`config.mk`:
```
export PLATFORM = ihp-sg13g2
export DESIGN_NAME = imem_loader
export DESIGN_NICKNAME = d
export VERILOG_FILES = /design/src/rtl/imem_loader.sv
export SDC_FILE = /design/constraint.sdc
export NUM_CORES = 1
export LEC_CHECK = 0
export ABC_AREA = 1
export BUFFER_PORTS_ARGS = -buffer_cell sg13g2_buf_2
export CAP_MARGIN = 20
export CORE_ASPECT_RATIO = 0.9
export CORE_MARGIN = 24
export CORE_UTILIZATION = 26
export DETAILED_ROUTE_END_ITERATION = 16
export PLACE_DENSITY = 0.42
export SYNTH_ARGS = -nofsm -noshare
export SYNTH_HDL_FRONTEND = slang
export SYNTH_SLANG_ARGS = --single-unit
```
`constraint.sdc`:
```
create_clock -name clk -period 1.3 [get_ports clk]
set_clock_uncertainty 0.15 [all_clocks]
set_input_delay 0.13 -clock clk [delete_from_list [all_inputs] [get_ports clk]]
set_output_delay 0.13 -clock clk [all_outputs]
set_load 0.03 [all_outputs]
```
`src/rtl/imem_loader.sv`:
```
// Hex-character stream loader: packs ASCII hex pairs big-endian into 32-bit words
// and writes them to instruction memory. Optional XOR checksum: IMEM_LOADER_CHECKSUM_EN.
module imem_loader #(
    parameter int ADDR_W    = 10,
    parameter int MAX_WORDS = 1024
) (
    input  logic              clk,
    input  logic              resetB,
    input  logic              clear,
    input  logic              char_valid,
    input  logic [7:0]        char_data,
    output logic              char_ready,
    output logic              imem_ceb,
    output logic              imem_web,
    output logic [ADDR_W-1:0] imem_addr,
    output logic [31:0]       imem_wdata,
    output logic              load_done,
    output logic [15:0]       byte_count,
    output logic              load_error,
    output logic [7:0]        checksum
);

    // state   | meaning
    // ACCEPT  | taking characters, assembling nibbles/bytes into word_q
    // WRITE   | one-cycle write strobe on the memory port
    // DONE    | terminator seen and flushed; idle until clear
    typedef enum logic [1:0] {S_ACCEPT, S_WRITE, S_DONE} state_t;

    localparam logic [ADDR_W-1:0] LAST_IDX = ADDR_W'(MAX_WORDS - 1);
    localparam logic [ADDR_W-1:0] IDX_ONE  = {{(ADDR_W-1){1'b0}}, 1'b1};

    state_t            state_q, state_d;
    logic              hi_pend_q, hi_pend_d;
    logic [3:0]        hi_nib_q, hi_nib_d;
    logic [1:0]        byte_idx_q, byte_idx_d;
    logic [31:0]       word_q, word_d;
    logic [ADDR_W-1:0] word_idx_q, word_idx_d;
    logic              full_q, full_d;
    logic              term_q, term_d;

    logic              char_ready_q, char_ready_d;
    logic              imem_ceb_q, imem_ceb_d;
    logic              imem_web_q, imem_web_d;
    logic [ADDR_W-1:0] imem_addr_q, imem_addr_d;
    logic [31:0]       imem_wdata_q, imem_wdata_d;
    logic              load_done_q, load_done_d;
    logic [15:0]       byte_count_q, byte_count_d;
    logic              load_error_q, load_error_d;

    logic              xfer, is_hex, is_term, commit, start_write;
    logic [3:0]        nib;
    logic [7:0]        commit_byte;
    logic [31:0]       word_new;

`ifdef IMEM_LOADER_CHECKSUM_EN
    logic [7:0]        checksum_q, checksum_d;
`endif

    always_comb begin
        is_hex = 1'b1;
        nib    = char_data[3:0];
        if (char_data >= 8'h30 && char_data <= 8'h39) begin
            nib = char_data[3:0];
        end else if ((char_data >= 8'h41 && char_data <= 8'h46) ||
                     (char_data >= 8'h61 && char_data <= 8'h66)) begin
            nib = char_data[3:0] + 4'd9;
        end else begin
            is_hex = 1'b0;
        end
        is_term = (char_data == 8'h0A) || (char_data == 8'h0D) || (char_data == 8'h04);
    end

    always_comb begin
        state_d      = state_q;
        hi_pend_d    = hi_pend_q;
        hi_nib_d     = hi_nib_q;
        byte_idx_d   = byte_idx_q;
        word_d       = word_q;
        word_idx_d   = word_idx_q;
        full_d       = full_q;
        term_d       = term_q;
        imem_ceb_d   = 1'b1;
        imem_web_d   = 1'b1;
        imem_addr_d  = imem_addr_q;
        imem_wdata_d = imem_wdata_q;
        load_done_d  = load_done_q;
        byte_count_d = byte_count_q;
        load_error_d = load_error_q;
`ifdef IMEM_LOADER_CHECKSUM_EN
        checksum_d   = checksum_q;
`endif
        xfer         = char_valid && char_ready_q;
        commit       = 1'b0;
        commit_byte  = 8'h00;
        start_write  = 1'b0;
        word_new     = word_q;

        case (state_q)
            S_ACCEPT: begin
                if (xfer) begin
                    if (is_term) begin
                        // an unpaired high nibble becomes a byte with a zero low nibble
                        commit      = hi_pend_q;
                        commit_byte = {hi_nib_q, 4'h0};
                        if (hi_pend_q || byte_idx_q != 2'd0) begin
                            start_write = 1'b1;
                            term_d      = 1'b1;
                        end else begin
                            state_d     = S_DONE;
                            load_done_d = 1'b1;
                        end
                    end else if (is_hex && !full_q) begin
                        if (!hi_pend_q) begin
                            hi_pend_d = 1'b1;
                            hi_nib_d  = nib;
                        end else begin
                            commit      = 1'b1;
                            commit_byte = {hi_nib_q, nib};
                            start_write = (byte_idx_q == 2'd3);
                        end
                    end else begin
                        load_error_d = 1'b1;
                    end
                end
                if (commit) begin
                    word_new     = word_q | ({24'h0, commit_byte} << {~byte_idx_q, 3'b000});
                    word_d       = word_new;
                    byte_idx_d   = byte_idx_q + 2'd1;
                    hi_pend_d    = 1'b0;
                    byte_count_d = byte_count_q + 16'd1;
`ifdef IMEM_LOADER_CHECKSUM_EN
                    checksum_d   = checksum_q ^ commit_byte;
`endif
                end
                if (start_write) begin
                    state_d      = S_WRITE;
                    byte_idx_d   = 2'd0;
                    imem_ceb_d   = 1'b0;
                    imem_web_d   = 1'b0;
                    imem_addr_d  = word_idx_q;
                    imem_wdata_d = word_new;
                end
            end
            S_WRITE: begin
                word_d = 32'h0;
                // the index parks on the last word so the address can never wrap
                if (word_idx_q == LAST_IDX) begin
                    full_d = 1'b1;
                end else begin
                    word_idx_d = word_idx_q + IDX_ONE;
                end
                if (term_q) begin
                    state_d     = S_DONE;
                    load_done_d = 1'b1;
                    term_d      = 1'b0;
                end else begin
                    state_d = S_ACCEPT;
                end
            end
            default: begin
            end
        endcase

        char_ready_d = (state_d == S_ACCEPT);

        if (clear) begin
            state_d      = S_ACCEPT;
            hi_pend_d    = 1'b0;
            hi_nib_d     = 4'h0;
            byte_idx_d   = 2'd0;
            word_d       = 32'h0;
            word_idx_d   = '0;
            full_d       = 1'b0;
            term_d       = 1'b0;
            char_ready_d = 1'b0;
            imem_ceb_d   = 1'b1;
            imem_web_d   = 1'b1;
            imem_addr_d  = '0;
            imem_wdata_d = 32'h0;
            load_done_d  = 1'b0;
            byte_count_d = 16'h0;
            load_error_d = 1'b0;
`ifdef IMEM_LOADER_CHECKSUM_EN
            checksum_d   = 8'h00;
`endif
        end
    end

    always_ff @(posedge clk or negedge resetB) begin
        if (!resetB) begin
            state_q      <= S_ACCEPT;
            hi_pend_q    <= 1'b0;
            hi_nib_q     <= 4'h0;
            byte_idx_q   <= 2'd0;
            word_q       <= 32'h0;
            word_idx_q   <= '0;
            full_q       <= 1'b0;
            term_q       <= 1'b0;
            char_ready_q <= 1'b0;
            imem_ceb_q   <= 1'b1;
            imem_web_q   <= 1'b1;
            imem_addr_q  <= '0;
            imem_wdata_q <= 32'h0;
            load_done_q  <= 1'b0;
            byte_count_q <= 16'h0;
            load_error_q <= 1'b0;
        end else begin
            state_q      <= state_d;
            hi_pend_q    <= hi_pend_d;
            hi_nib_q     <= hi_nib_d;
            byte_idx_q   <= byte_idx_d;
            word_q       <= word_d;
            word_idx_q   <= word_idx_d;
            full_q       <= full_d;
            term_q       <= term_d;
            char_ready_q <= char_ready_d;
            imem_ceb_q   <= imem_ceb_d;
            imem_web_q   <= imem_web_d;
            imem_addr_q  <= imem_addr_d;
            imem_wdata_q <= imem_wdata_d;
            load_done_q  <= load_done_d;
            byte_count_q <= byte_count_d;
            load_error_q <= load_error_d;
        end
    end

`ifdef IMEM_LOADER_CHECKSUM_EN
    always_ff @(posedge clk or negedge resetB) begin
        if (!resetB) begin
            checksum_q <= 8'h00;
        end else begin
            checksum_q <= checksum_d;
        end
    end
    assign checksum = checksum_q;
`else
    assign checksum = 8'h00;
`endif

    assign char_ready = char_ready_q;
    assign imem_ceb   = imem_ceb_q;
    assign imem_web   = imem_web_q;
    assign imem_addr  = imem_addr_q;
    assign imem_wdata = imem_wdata_q;
    assign load_done  = load_done_q;
    assign byte_count = byte_count_q;
    assign load_error = load_error_q;

endmodule
```
Word level (Yosys, flattened, before mapping)
Cells that the tools add are included.
- register bits after elaboration: 115
- latch bits: 0
- memory bits (writable): 0
- bits in read-only memories: 0
- output and inout port bits: 71
- memories kept: 0
- add/subtract/negate cells: 4
- multipliers: 0
- div/mod/pow operators: 0
- $lt $le $gt $ge: 6
- equality and inequality tests: 16
- shift operators: 1
- mux-type cells: 81
- bitwise operators: 2
- reductions and logical operators: 34
- operators with widths (operator ; number):
    2-to-1 mux 32 bit ; 5
    case mux 32 bit (2 select lines) ; 1
    2-to-1 mux 10 bit ; 6
    2-to-1 mux 16 bit ; 3
    2-to-1 mux 1 bit ; 40
    2-to-1 mux 8 bit ; 5
    2-to-1 mux 4 bit ; 8
    OR 32 bit ; 1
    << shifter 8 x 5 -> 32 bit ; 1
    2-to-1 mux 2 bit ; 10
    adder 16 x 1 -> 16 bit (second input constant) ; 1
    == test 8 x 4 -> 1 bit (second input constant) ; 2
    >= comparator 8 x 7 -> 1 bit (second input constant) ; 2
    <= comparator 8 x 7 -> 1 bit (second input constant) ; 2
    nonzero test 2 bit ; 8
    != test 3 bit (second input constant) ; 5
    AND reduction 4 bit ; 3
    nonzero test 3 bit ; 4
    adder 10 x 1 -> 10 bit (second input constant) ; 1
    == test 10 bit (second input constant) ; 1
    AND reduction 2 bit ; 5
    AND reduction 5 bit ; 2
    == test 8 x 3 -> 1 bit (second input constant) ; 1
    >= comparator 8 x 6 -> 1 bit (second input constant) ; 1
    other kinds (14) ; 26

Logic depth before layout (Yosys ltp)
Gate-level depths: netlist of run 1.
- depth after elaboration: 16
- mapped depth: 16

Worst setup path before layout of run 1
Ideal clock, no wire load.
- kind: reg2reg
- start: reg char_ready_q (netlist: char_ready)
- end: reg imem_wdata_q[25] (netlist: imem_wdata[25])
- arrival: 1.163 ns
- data required time: 1.022 ns
- setup slack: -0.142 ns
- cell stages (with the launch flop): 12
- path through: dfrbpq_1 > nand2_1 > nor2_1 > nand3_1 > buf_4 > nor2_2 > a21oi_2 > nor2_2 > buf_8 > inv_16 > buf_16 > o21ai_1
- cells in the longest elaborated chain, start to end: 9
- elaborated cells on any way between the ends: 15
- ends and longest elaborated chain (what ; RTL line ; source):
    start: declaration ; 41 ; logic char_ready_q, char_ready_d;
    start signal: assignment ; 216 ; char_ready_q <= char_ready_d;
    logical AND 1 bit (*) ; 92 ; xfer = char_valid && char_ready_q;
    2-to-1 mux 8 bit ; 100 ; if (xfer) begin
    2-to-1 mux 8 bit ; 98 ; case (state_q)
    << shifter 8 x 5 -> 32 bit ; 126 ; word_new = word_q | ({24'h0, commit_byte} << {~byte_idx_q, 3'b000});
    OR 32 bit ; 126 ;
    2-to-1 mux 32 bit ; n/a ;
    2-to-1 mux 32 bit ; 135 ; if (start_write) begin
    2-to-1 mux 32 bit ; 98 ;
    2-to-1 mux 32 bit ; 166 ; if (clear) begin
    end signal: assignment ; 220 ; imem_wdata_q <= imem_wdata_d;
    end: declaration ; 45 ; logic [31:0] imem_wdata_q, imem_wdata_d;
Every way passes the cells marked *; elsewhere a longest branch is shown, timed or not. The select of a mux whose other input is x is not followed.
A chain may end at the register's enable or synchronous reset.

Final worst setup path of run 1
- start: reg byte_count_q[0] (netlist: byte_count[0])
- end: reg byte_count_q[13] (netlist: byte_count[13])
- cells in the longest elaborated chain, start to end: 4
- ends and longest elaborated chain (what ; RTL line ; source):
    start: declaration ; 47 ; logic [15:0] byte_count_q, byte_count_d;
    start signal: assignment ; 222 ; byte_count_q <= byte_count_d;
    adder 16 x 1 -> 16 bit ; 130 ; byte_count_d = byte_count_q + 16'd1;
    2-to-1 mux 16 bit ; 125 ; if (commit) begin
    2-to-1 mux 16 bit ; 98 ;
    2-to-1 mux 16 bit ; 166 ;
Every way passes these cells. The select of a mux whose other input is x is not followed.

==> flow_summary.toml, run 1 <==
[timing]
fmax_mhz = 729
setup_viol = 24
relSlewSlack_pct = 88.3
max_slew.worst_pin.slew_ns = 0.293
hold_ws_ns = 0.0616
worst_slack_ns = -0.0709
hold_viol_final = 0
slew_viol_final = 0
drv_fanout = 1
fin_crit_ns = 1.37
rsz0062_at_grt = "yes"
period_share_pct = 105

[clock_tree]
htreeDepth = 5
cts-buffers-inserted = 49
root_buffer = "buf_8"
cts_tree = "built"
clk_pin_slew_ns = 0.02
clock_latency_ns = 0.36
clock-sinks = 115
clk_path_buf_depth = 3

[outcome]
status = "finished with violations"
violations = "fanout limit, setup timing"

[floorplanning]
die_height_um = 236
start_util_pct = 26.9
io_pins = 83
n_tap_cell = 0
row_count = 48
dieArea_mm2 = 0.0604
die_w_um = 256
core-area_mm2 = 0.0378

[yosys]
syn_area_per_cell_um2 = 15.9
synth_area_leaders = "dfrbpq_1, nand2_1, a21oi_1"
syn_inst = 638
yosysSeqAreaShare_pct = 55.4
yosysMostFrequentCell = "nand2_1"
yosysWarningCount = 1
synth_area_leader_cell = "dfrbpq_1"
ys.flop_type = "dfrbpq_1"
synth_area_mm2 = 0.0102
netlist.area_leader.share_pct = 55.4
ys_types = 30
ys_ff_latch = 115
synth_commonest_cells = "nand2_1, dfrbpq_1, a21oi_1"

[setup_path]
r2r-start = "byte_count[0]$_DFFE_PN0P_"
crit_family = "simple AND/OR/NAND/NOR gates"
critPathMaxStageDelay_ns = 0.18
cp-end-kind = "flop"
cpMaxStageDelayCell = "dfrbpq_2"
timing.rr.end = "byte_count[13]$_DFFE_PN0P_"
path_buf_inv = 0
ff2ff_path_depth = 9
critical_path.startpoint_type = "flop"
cp-startpoint = "byte_count[0]$_DFFE_PN0P_"
critPathArrivalTime_ns = 1.47
criticalPathCategory = "reg -> reg"
required_ns = 1.40
path_max_fanout = 3
worstPathCellList = "nand2_2, nor2_2, nand4_1, nor3_2, nand4_1, nor3_1, nand2_1, nand2_1, nor2b_1"
reg2reg_slack_ns = -0.07

[grt]
gr-total-overflow = 0
grt_pass1_wl_um = 36300
track_usage_pct = 5.22
grt_antenna_before_repair = 0
first_global_vias = 5369
grt_max_degree = 17

[drt]
wl_per_cell_um = 26.2
first_iter_violations = 142
drc = 0
postRouteWirelength_um = 23800
avgViaCountPerCell = 5.49
final_antenna_net_count = 0
routed-via-count = 4998
firstDrtPassIters = 4

[power]
p_clk_share_pct = 48.8
p_int_mw = 8.72
ir_worst_vdd_uv = 24200
p_sw_share_pct = 16.9
switching_power_mw = 1.78
power_frac_seq_pct = 46.3
power_density_mw_per_mm2 = 726
power_frac_comb_pct = 4.9
total_leakage_power_nw = 1560

[placed_design]
numPortBuffers = 74
dp_hpwl_um = 18000
place_congestion = 0.510
pre_cts_ws_ns = -0.280

[final_layout]
regArea_mm2 = 0.00564
area_growth_pct = 42.2
drive_gt1_share_pct = 38.1
n_antenna_cell = 0
multiInputGateArea_mm2 = 0.00419
fin_nets = 911
n_fill_cell = 2411

[worst_hold_path]
holdCritPathClass = "in -> reg"
hold_end = "load_error$_DFFE_PN0P_"
holdPathStages = 7
hp-start = "char_valid"

[run]
maxCapViolCount = 0
tightest hold or removal path, cell delays in order:
cell and delay [ns]:
buf_2 0.07, nand2_2 0.04, buf_2 0.09, nor3_2 0.04, buf_1 0.06, nand3_1 0.05, a21oi_1 0.05
through the flow:
step / cell area (µm²) / TNS, ns / total power [mW] / cells / utilization, %
6_report: 14500 / -0.599 / 10.5 / 910 / 38.3
3_3_place_gp: 11900 / -18.66 / 5.33 / 823 / 31.5
2_1_floorplan: 10400 / -2.08 / 5.13 / 645 / -
5_1_grt: 14500 / -7.87 / 10.8 / 910 / 38.3
4_1_cts: 13900 / -1.24 / 10.5 / 901 / 36.8
3_5_place_dp: 11900 / -20.98 / 5.34 / 823 / 31.5
worst max-delay path by stage:
| stage | endpoint | slack, ns | depth (start not counted) |
|---|---|---|---|
| detailed placement | word_q[23]$_DFFE_PN0P_ | -0.28 | 15 |
| global route | word_idx_q[2]$_DFFE_PN0P_ | -0.19 | 9 |
| floorplan | byte_count[13]$_DFFE_PN0P_ | -0.07 | 9 |
| CTS | word_idx_q[5]$_DFFE_PN0P_ | -0.06 | 10 |
| global placement | word_q[23]$_DFFE_PN0P_ | -0.27 | 15 |
| finish | byte_count[13]$_DFFE_PN0P_ | -0.07 | 9 |
cell families after synthesis:
logic type	share of synthesized area [%]
compound gates	11.7
other cells	0.0714
simple gates	24.3
buf+inv	8.37
flops	55.4
xor+xnor	0.143
power groups by stage:
stage	Combinational, mW	Sequential (mW)	Clock (mW)
finish	0.510	4.86	5.12
global route	0.562	4.86	5.39
CTS	0.478	4.86	5.19
detailed placement	0.438	4.90	0
global placement	0.432	4.90	0
floorplan	0.209	4.92	0
registers in the layout, indices dropped and copies added, names as in the netlist:
register	count
char_ready	1
byte_count	16
word_idx_q	10
imem_addr	10
full_q	1
byte_idx_q	2
state_q	2
imem_web	1
word_q	32
load_error	1
load_done	1
term_q	1
hi_pend_q	1
hi_nib_q	4
imem_wdata	32
repair_timing:
action | 4_1_cts | 5_1_grt
hold buffers | 2 | 0
endpoints found under the hold margin | 8 | 0
setup buffers | 15 | 12
endpoints found under the setup margin | 81 | 94
pin swaps | 19 | 34
gates cloned | 0 | 0
resized for setup | 47 | 92
final cells by class:
| class | count | area share (%) |
|---|---|---|
| tie | 8 | 0.401 |
| sequential | 115 | 39.0 |
| timing repair buffer | 239 | 18.3 |
| multi-input combinational | 431 | 28.9 |
| inverter | 55 | 2.43 |
| clock buffer | 49 | 10.4 |
| clock inverter | 13 | 0.489 |
per-layer routing:
layer / up-vias / routed length, µm / track usage [%]
Metal4: 0 / 174 / 0
Metal5: - / 0 / 0
Metal2: 2274 / 12700 / 12.0
Metal1: 2677 / - / -
Metal3: 47 / 11000 / 9.15
layout by cell type, fill, tap and decap left out:
master         instances
a21o_1                 1
a21oi_1               60
a21oi_2               16
and2_1                 1
buf_1                101
buf_16                24
buf_2                 98
buf_4                  8
buf_8                 55
dfrbpq_1             110
dfrbpq_2               5
dlygate4sd3_1          2
inv_1                 60
inv_16                 1
inv_2                  6
inv_8                  1
nand2_1               56
nand2_2               87
nand2b_1              16
nand2b_2               1
nand3_1               19
nand3b_1               2
nand4_1                8
nor2_1                37
nor2_2                27
nor2b_1               21
nor2b_2                6
nor3_1                 7
nor3_2                11
nor4_2                 1
o21ai_1               53
tielo                  8
xnor2_1                1
(Power assumes the default switching activity.)
==> inputs of run 2 (changes only) <==
--- a/config.mk
+++ b/config.mk
@@ -12,6 +12,7 @@
 export CORE_MARGIN = 24
 export CORE_UTILIZATION = 26
 export DETAILED_ROUTE_END_ITERATION = 16
+export GPL_TIMING_DRIVEN = 0
 export PLACE_DENSITY = 0.42
 export SYNTH_ARGS = -nofsm -noshare
 export SYNTH_HDL_FRONTEND = slang
==> run 2 against run 1 <==
Non-clock buffer count decreased by 7. Clock power barely moved. Critical endpoint is now imem_wdata[12]$_DFFE_PN0P_. Combinational power increased by 13%. Sequential share of layout area shrank 1.4 points. Critical path depth is 6 higher. Die area stayed put. Design area increased by 4.0%. Global-route usage grew 0.43 points. Cell count decreased by 0.77%. Highest routed layer unchanged. Wire length is 7.0% higher. The flow still finishes with violations (fanout limit, setup timing).
==> flow_summary.toml, run 2 (same netlist as run 1, synthesis figures left out) <==
[outcome]
status = "finished with violations"
violations = "fanout limit, setup timing"

[power]
power_frac_seq_pct = 46.0
p_clk_share_pct = 48.5
ir_worst_vdd_uv = 13600
total_leakage_power_nw = 1540
power_density_mw_per_mm2 = 703
power_frac_comb_pct = 5.4
p_int_mw = 8.77
p_sw_share_pct = 17.1
switching_power_mw = 1.81

[clock_tree]
root_buffer = "buf_8"
clock_latency_ns = 0.36
clock-sinks = 115
cts_tree = "built"
clk_pin_slew_ns = 0.02
clk_path_buf_depth = 3
cts-buffers-inserted = 49
htreeDepth = 5

[timing]
hold_viol_final = 0
setup_viol = 85
rsz0062_at_grt = "yes"
max_slew.worst_pin.slew_ns = 0.304
relSlewSlack_pct = 87.9
hold_ws_ns = 0.0238
period_share_pct = 114
slew_viol_final = 0
fin_crit_ns = 1.48
drv_fanout = 1
worst_slack_ns = -0.179
fmax_mhz = 676

[setup_path]
required_ns = 1.41
critPathMaxStageDelay_ns = 0.20
r2r-start = "hi_pend_q$_DFFE_PN0P_"
path_buf_inv = 7
critical_path.startpoint_type = "flop"
crit_family = "buffers and inverters"
cp-end-kind = "flop"
crit_top_cell = "nand2_2"
ff2ff_path_depth = 15
path_max_fanout = 8
cpMaxStageDelayCell = "dfrbpq_2"
worstPathCellList = "inv_4, nor2_2, nand3_1, buf_4, nor2_2, a21oi_2, buf_2, nand2_2, nand2_2, buf_8, buf_16, buf_16, buf_16, nand2_2, nand2_2"
timing.rr.end = "imem_wdata[12]$_DFFE_PN0P_"
criticalPathCategory = "reg -> reg"
reg2reg_slack_ns = -0.18
critPathArrivalTime_ns = 1.58

[floorplanning]
row_count = 48
io_pins = 83
start_util_pct = 26.9
die_w_um = 256
dieArea_mm2 = 0.0604
n_tap_cell = 0
core-area_mm2 = 0.0378
die_height_um = 236

[final_layout]
fin_area_mm2 = 0.0150
area_growth_pct = 47.8
mostFrequentLayoutCell = "dfrbpq_1"
drive_gt1_share_pct = 41.2
layout_common_cells = "dfrbpq_1, buf_1, nand2_2"
multiInputGateArea_mm2 = 0.00428
n_fill_cell = 2370
regArea_mm2 = 0.00565
n_antenna_cell = 0
fin_nets = 904

[drt]
avgViaCountPerCell = 5.53
postRouteWirelength_um = 25500
firstDrtPassIters = 4
drc = 0
routed-via-count = 4992
final_antenna_net_count = 0
wl_per_cell_um = 28.2
first_iter_violations = 183

[grt]
use_metal3_pct = 9.65
metal2_usage_pct = 13.3
grt_antenna_before_repair = 0
gr-total-overflow = 0
grt_pass1_wl_um = 38700
track_usage_pct = 5.65
top_usage_layer = "Metal2"
grt_max_degree = 17
gr-usage-metal4_pct = 0
first_global_vias = 5463

[placed_design]
dpl_cell_area_mm2 = 0.0114
numPortBuffers = 73
dp_hpwl_um = 18300
place_congestion = 0.504

[worst_hold_path]
hp-start = "clear"
holdCritPathClass = "in -> reg"
holdPathStages = 4
hold_end = "term_q$_DFFE_PN0P_"

[run]
maxCapViolCount = 0
-- run 2: cell types whose count changed in the layout (fill, tap and decap cells not counted), moves of 4 or more --
cell      change
nor2_2        +6
buf_4         -4
nand2_2      +10
a21oi_1       -5
nor2_1        -6
buf_16       +16
a21oi_2       +5
dfrbpq_1      -4
dfrbpq_2      +4
buf_2        -14
nand2_1      -10
-- run 2: stage by stage --
stage / util [%] / instances / setup slack [ns] / TNS (ns) / total power [mW]
finish: 39.8 / 903 / -0.179 / -11.04 / 10.6
global route: 39.8 / 903 / -0.300 / -18.91 / 10.9
CTS: 38.4 / 900 / -0.197 / -10.44 / 10.6
detailed placement: 30.1 / 762 / -1.00 / -60.78 / 5.30
global placement: 29.2 / 718 / -0.740 / -109.89 / 5.28
floorplan: - / 645 / -0.0660 / -2.08 / 5.13
-- run 2: tightest hold or removal path, cell delays in order --
cell and delay [ns]:
buf_1 0.14, inv_1 0.12, nand2_1 0.08, a21oi_1 0.04
-- run 2: area by class of cell --
cell class | count | share of cell area, %
Clock buffer | 49 | 10.0
Inverter | 55 | 2.41
Multi-Input combinational cell | 431 | 28.5
Tie cell | 8 | 0.386
Sequential cell | 115 | 37.6
Buffer | 34 | 3.96
Clock inverter | 13 | 0.471
Timing Repair Buffer | 198 | 16.7
-- run 2: what timing repair did --
item | 4_1_cts | 5_1_grt
gates resized for setup | 148 | 95
setup buffers | 92 | 35
pin swaps | 33 | 51
hold buffers | 2 | 0
endpoints found under the hold margin | 3 | 0
endpoints found under the setup margin | 99 | 108
-- run 2: worst max-delay path by stage --
stage,startpoint,to,depth (start not counted)
after floorplan,byte_count[0]$_DFFE_PN0P_,byte_count[13]$_DFFE_PN0P_,9
after global placement,resetB,imem_wdata[19]$_DFFE_PN0P_,1
after detailed placement,char_data[6],imem_wdata[28]$_DFFE_PN0P_,18
after CTS,word_idx_q[2]$_DFFE_PN0P_,word_idx_q[4]$_DFFE_PN0P_,11
after global routing,word_idx_q[1]$_DFFE_PN0P_,word_idx_q[5]$_DFFE_PN0P_,11
final,hi_pend_q$_DFFE_PN0P_,imem_wdata[12]$_DFFE_PN0P_,15
-- run 2: power groups by stage --
stage / sequential, mW / combinational [mW] / clock [mW]
finish: 4.87 / 0.575 / 5.13
global route: 4.87 / 0.629 / 5.39
CTS: 4.87 / 0.525 / 5.19
detailed placement: 4.90 / 0.402 / 0
global placement: 4.91 / 0.363 / 0
floorplan: 4.92 / 0.209 / 0
-- run 2: metal layers --
layer | part of all wire, % | wire length, µm
Metal3 | 46 | 11800
Metal5 | 0 | 0
Metal4 | 1.1 | 289
Metal2 | 52 | 13400
==> inputs of run 3 (changes only) <==
--- a/config.mk
+++ b/config.mk
@@ -9,7 +9,6 @@
 export BUFFER_PORTS_ARGS = -buffer_cell sg13g2_buf_2
 export CAP_MARGIN = 20
 export CORE_ASPECT_RATIO = 0.9
-export CORE_MARGIN = 24
 export CORE_UTILIZATION = 26
 export DETAILED_ROUTE_END_ITERATION = 16
 export GPL_TIMING_DRIVEN = 0
==> run 3 against run 2 <==
The run still ends with fanout limit, setup timing unresolved. Sequential share of layout area is essentially flat. Global-route usage is 0.64 points higher. Cell count increased by 1.2%. Maximum frequency down 1.6%. Critical endpoint is now word_idx_q[3]$_DFFE_PN0P_. Largest power group unchanged.
==> flow_summary.toml, run 3 (same netlist as run 1, synthesis figures left out) <==
[outcome]
status = "finished with violations"
violations = "fanout limit, setup timing"

[timing]
hold_viol_final = 0
slew_viol_final = 0
max_slew.worst_pin.slew_ns = 0.291
fmax_mhz = 666
drv_fanout = 1
rsz0062_at_grt = "yes"
worst_slack_ns = -0.202
period_share_pct = 116
setup_viol = 90
final.setup.tns_ns = -10.18
fin_crit_ns = 1.50
relSlewSlack_pct = 88.4

[clock_tree]
clk_pin_slew_ns = 0.02
root_buffer = "buf_8"
htreeDepth = 5
cts_tree = "built"
clock-sinks = 115
clk_path_buf_depth = 3
cts-buffers-inserted = 49
clock_latency_ns = 0.38

[setup_path]
timing.rr.end = "word_idx_q[3]$_DFFE_PN0P_"
r2r-start = "word_idx_q[2]$_DFFE_PN0P_"
path_max_fanout = 8
required_ns = 1.38
critPathArrivalTime_ns = 1.58
cp-end-kind = "flop"
reg2reg_slack_ns = -0.20
cpMaxStageDelayCell = "dfrbpq_1"
ff2ff_path_depth = 11
worstPathCellList = "nand3_1, nor2_2, nand4_1, nor2_2, nand2_2, nor2b_2, a21oi_2, buf_8, buf_16, buf_16, o21ai_1"
criticalPathCategory = "reg -> reg"
critical_path.startpoint_type = "flop"
critPathMaxStageDelay_ns = 0.18

[drt]
postRouteWirelength_um = 25400
wl_metal3_um = 11700
avgViaCountPerCell = 5.54
final_antenna_net_count = 0
wl_per_cell_um = 27.8
metal2Wirelength_um = 13400
firstDrtPassIters = 4
routed-via-count = 5065
drc = 0
route.metal4.wl_um = 343
first_iter_violations = 230

[run]
maxCapViolCount = 0

[power]
power_frac_seq_pct = 45.8
p_sw_share_pct = 17.3
switching_power_mw = 1.84
power_density_mw_per_mm2 = 706
ir_worst_vdd_uv = 17600
p_int_mw = 8.77
power_frac_comb_pct = 5.4
p_total_mw = 10.6
total_leakage_power_nw = 1580
p_clk_share_pct = 48.7

[grt]
grt_max_degree = 17
gr-total-overflow = 0
track_usage_pct = 6.29
grt_pass1_wl_um = 38300
first_global_vias = 5571
grt_antenna_before_repair = 0

[placed_design]
dpl_cell_area_mm2 = 0.0114
dp_hpwl_um = 18000
place_congestion = 0.506
numPortBuffers = 73

[final_layout]
mostFrequentLayoutCell = "dfrbpq_1"
fin_nets = 914
drive_gt1_share_pct = 41.6
area_growth_pct = 47.9
fin_area_mm2 = 0.0150
n_fill_cell = 2426
n_antenna_cell = 0
layout_common_cells = "dfrbpq_1, buf_1, nand2_2"

[floorplanning]
row_count = 49
core-area_mm2 = 0.0385
start_util_pct = 26.4
n_tap_cell = 0
die_w_um = 243
io_pins = 83
die_height_um = 223
dieArea_mm2 = 0.0542

[worst_hold_path]
holdCritPathClass = "in -> async"
run 3: cell types whose count changed in the layout (fill, tap and decap cells not counted), moves of 4 or more:
cell / delta
buf_1: +6
buf_2: +6
nor2_1: -5
nor2_2: +5
buf_8: -4
run 3: critical path, delay by kind of cell, from the launching register on:
family	cells	cell delay (ns)
DFF	1	0.18
AOI/OAI and AO/OA	2	0.19
buffers and inverters	3	0.25
and+or+nand+nor	6	0.59
run 3: worst max path at each step:
stage                               from                          to  slack (ns)  depth (start not counted)
2_1_floorplan  byte_count[0]$_DFFE_PN0P_  byte_count[13]$_DFFE_PN0P_       -0.07                          9
3_3_place_gp                      resetB  imem_wdata[23]$_DFFE_PN0P_       -0.76                          1
3_5_place_dp                char_data[4]  imem_wdata[21]$_DFFE_PN0P_       -1.01                         16
4_1_cts        word_idx_q[2]$_DFFE_PN0P_   word_idx_q[0]$_DFFE_PN0P_       -0.21                         11
5_1_grt        word_idx_q[2]$_DFFE_PN0P_   word_idx_q[5]$_DFFE_PN0P_       -0.32                         11
6_report       word_idx_q[2]$_DFFE_PN0P_   word_idx_q[3]$_DFFE_PN0P_       -0.20                         11
run 3: timing repair:
| item | in CTS | in global routing |
|---|---|---|
| gates cloned | 0 | 0 |
| hold buffers | 4 | 1 |
| pin swaps | 31 | 44 |
| setup endpoints to repair | 101 | 119 |
| hold endpoints to repair | 6 | 2 |
| resized for setup | 134 | 103 |
| setup buffers | 77 | 31 |
run 3: routing by layer:
| metal | global-route usage, % | share of wire [%] | up-vias |
|---|---|---|---|
| Metal2 | 14.6 | 53 | 2311 |
| Metal3 | 10.8 | 46 | 65 |
| Metal1 | - | - | 2689 |
| Metal5 | 0 | 0 | - |
| Metal4 | 0.122 | 1.4 | 0 |
run 3: layout make-up:
class	count	area [µm²]	share of cell area, %
Sequential cell	115	5650	37.6
Buffer	35	660	4.39
Clock inverter	13	70.8	0.470
Multi-Input combinational cell	431	4310	28.6
Tie cell	8	58.1	0.386
Timing Repair Buffer	207	2430	16.1
Inverter	55	357	2.38
Clock buffer	50	1510	10.0
run 3: power groups by stage:
stage | sequential [mW] | clock, mW | combinational (mW)
after floorplan | 4.92 | 0 | 0.209
after global placement | 4.91 | 0 | 0.365
after detailed placement | 4.90 | 0 | 0.407
after CTS | 4.87 | 5.21 | 0.510
after global routing | 4.87 | 5.45 | 0.628
final | 4.87 | 5.17 | 0.576
run 3: through the flow:
step	std cells	hold slack (ns)	setup WS [ns]	util, %
2_1_floorplan	645	0.0770	-0.0660	-
3_3_place_gp	718	0.124	-0.764	28.7
3_5_place_dp	761	0.131	-1.01	29.5
4_1_cts	891	0.00984	-0.212	37.2
5_1_grt	914	0.0145	-0.315	39.1
6_report	914	0.0119	-0.202	39.1
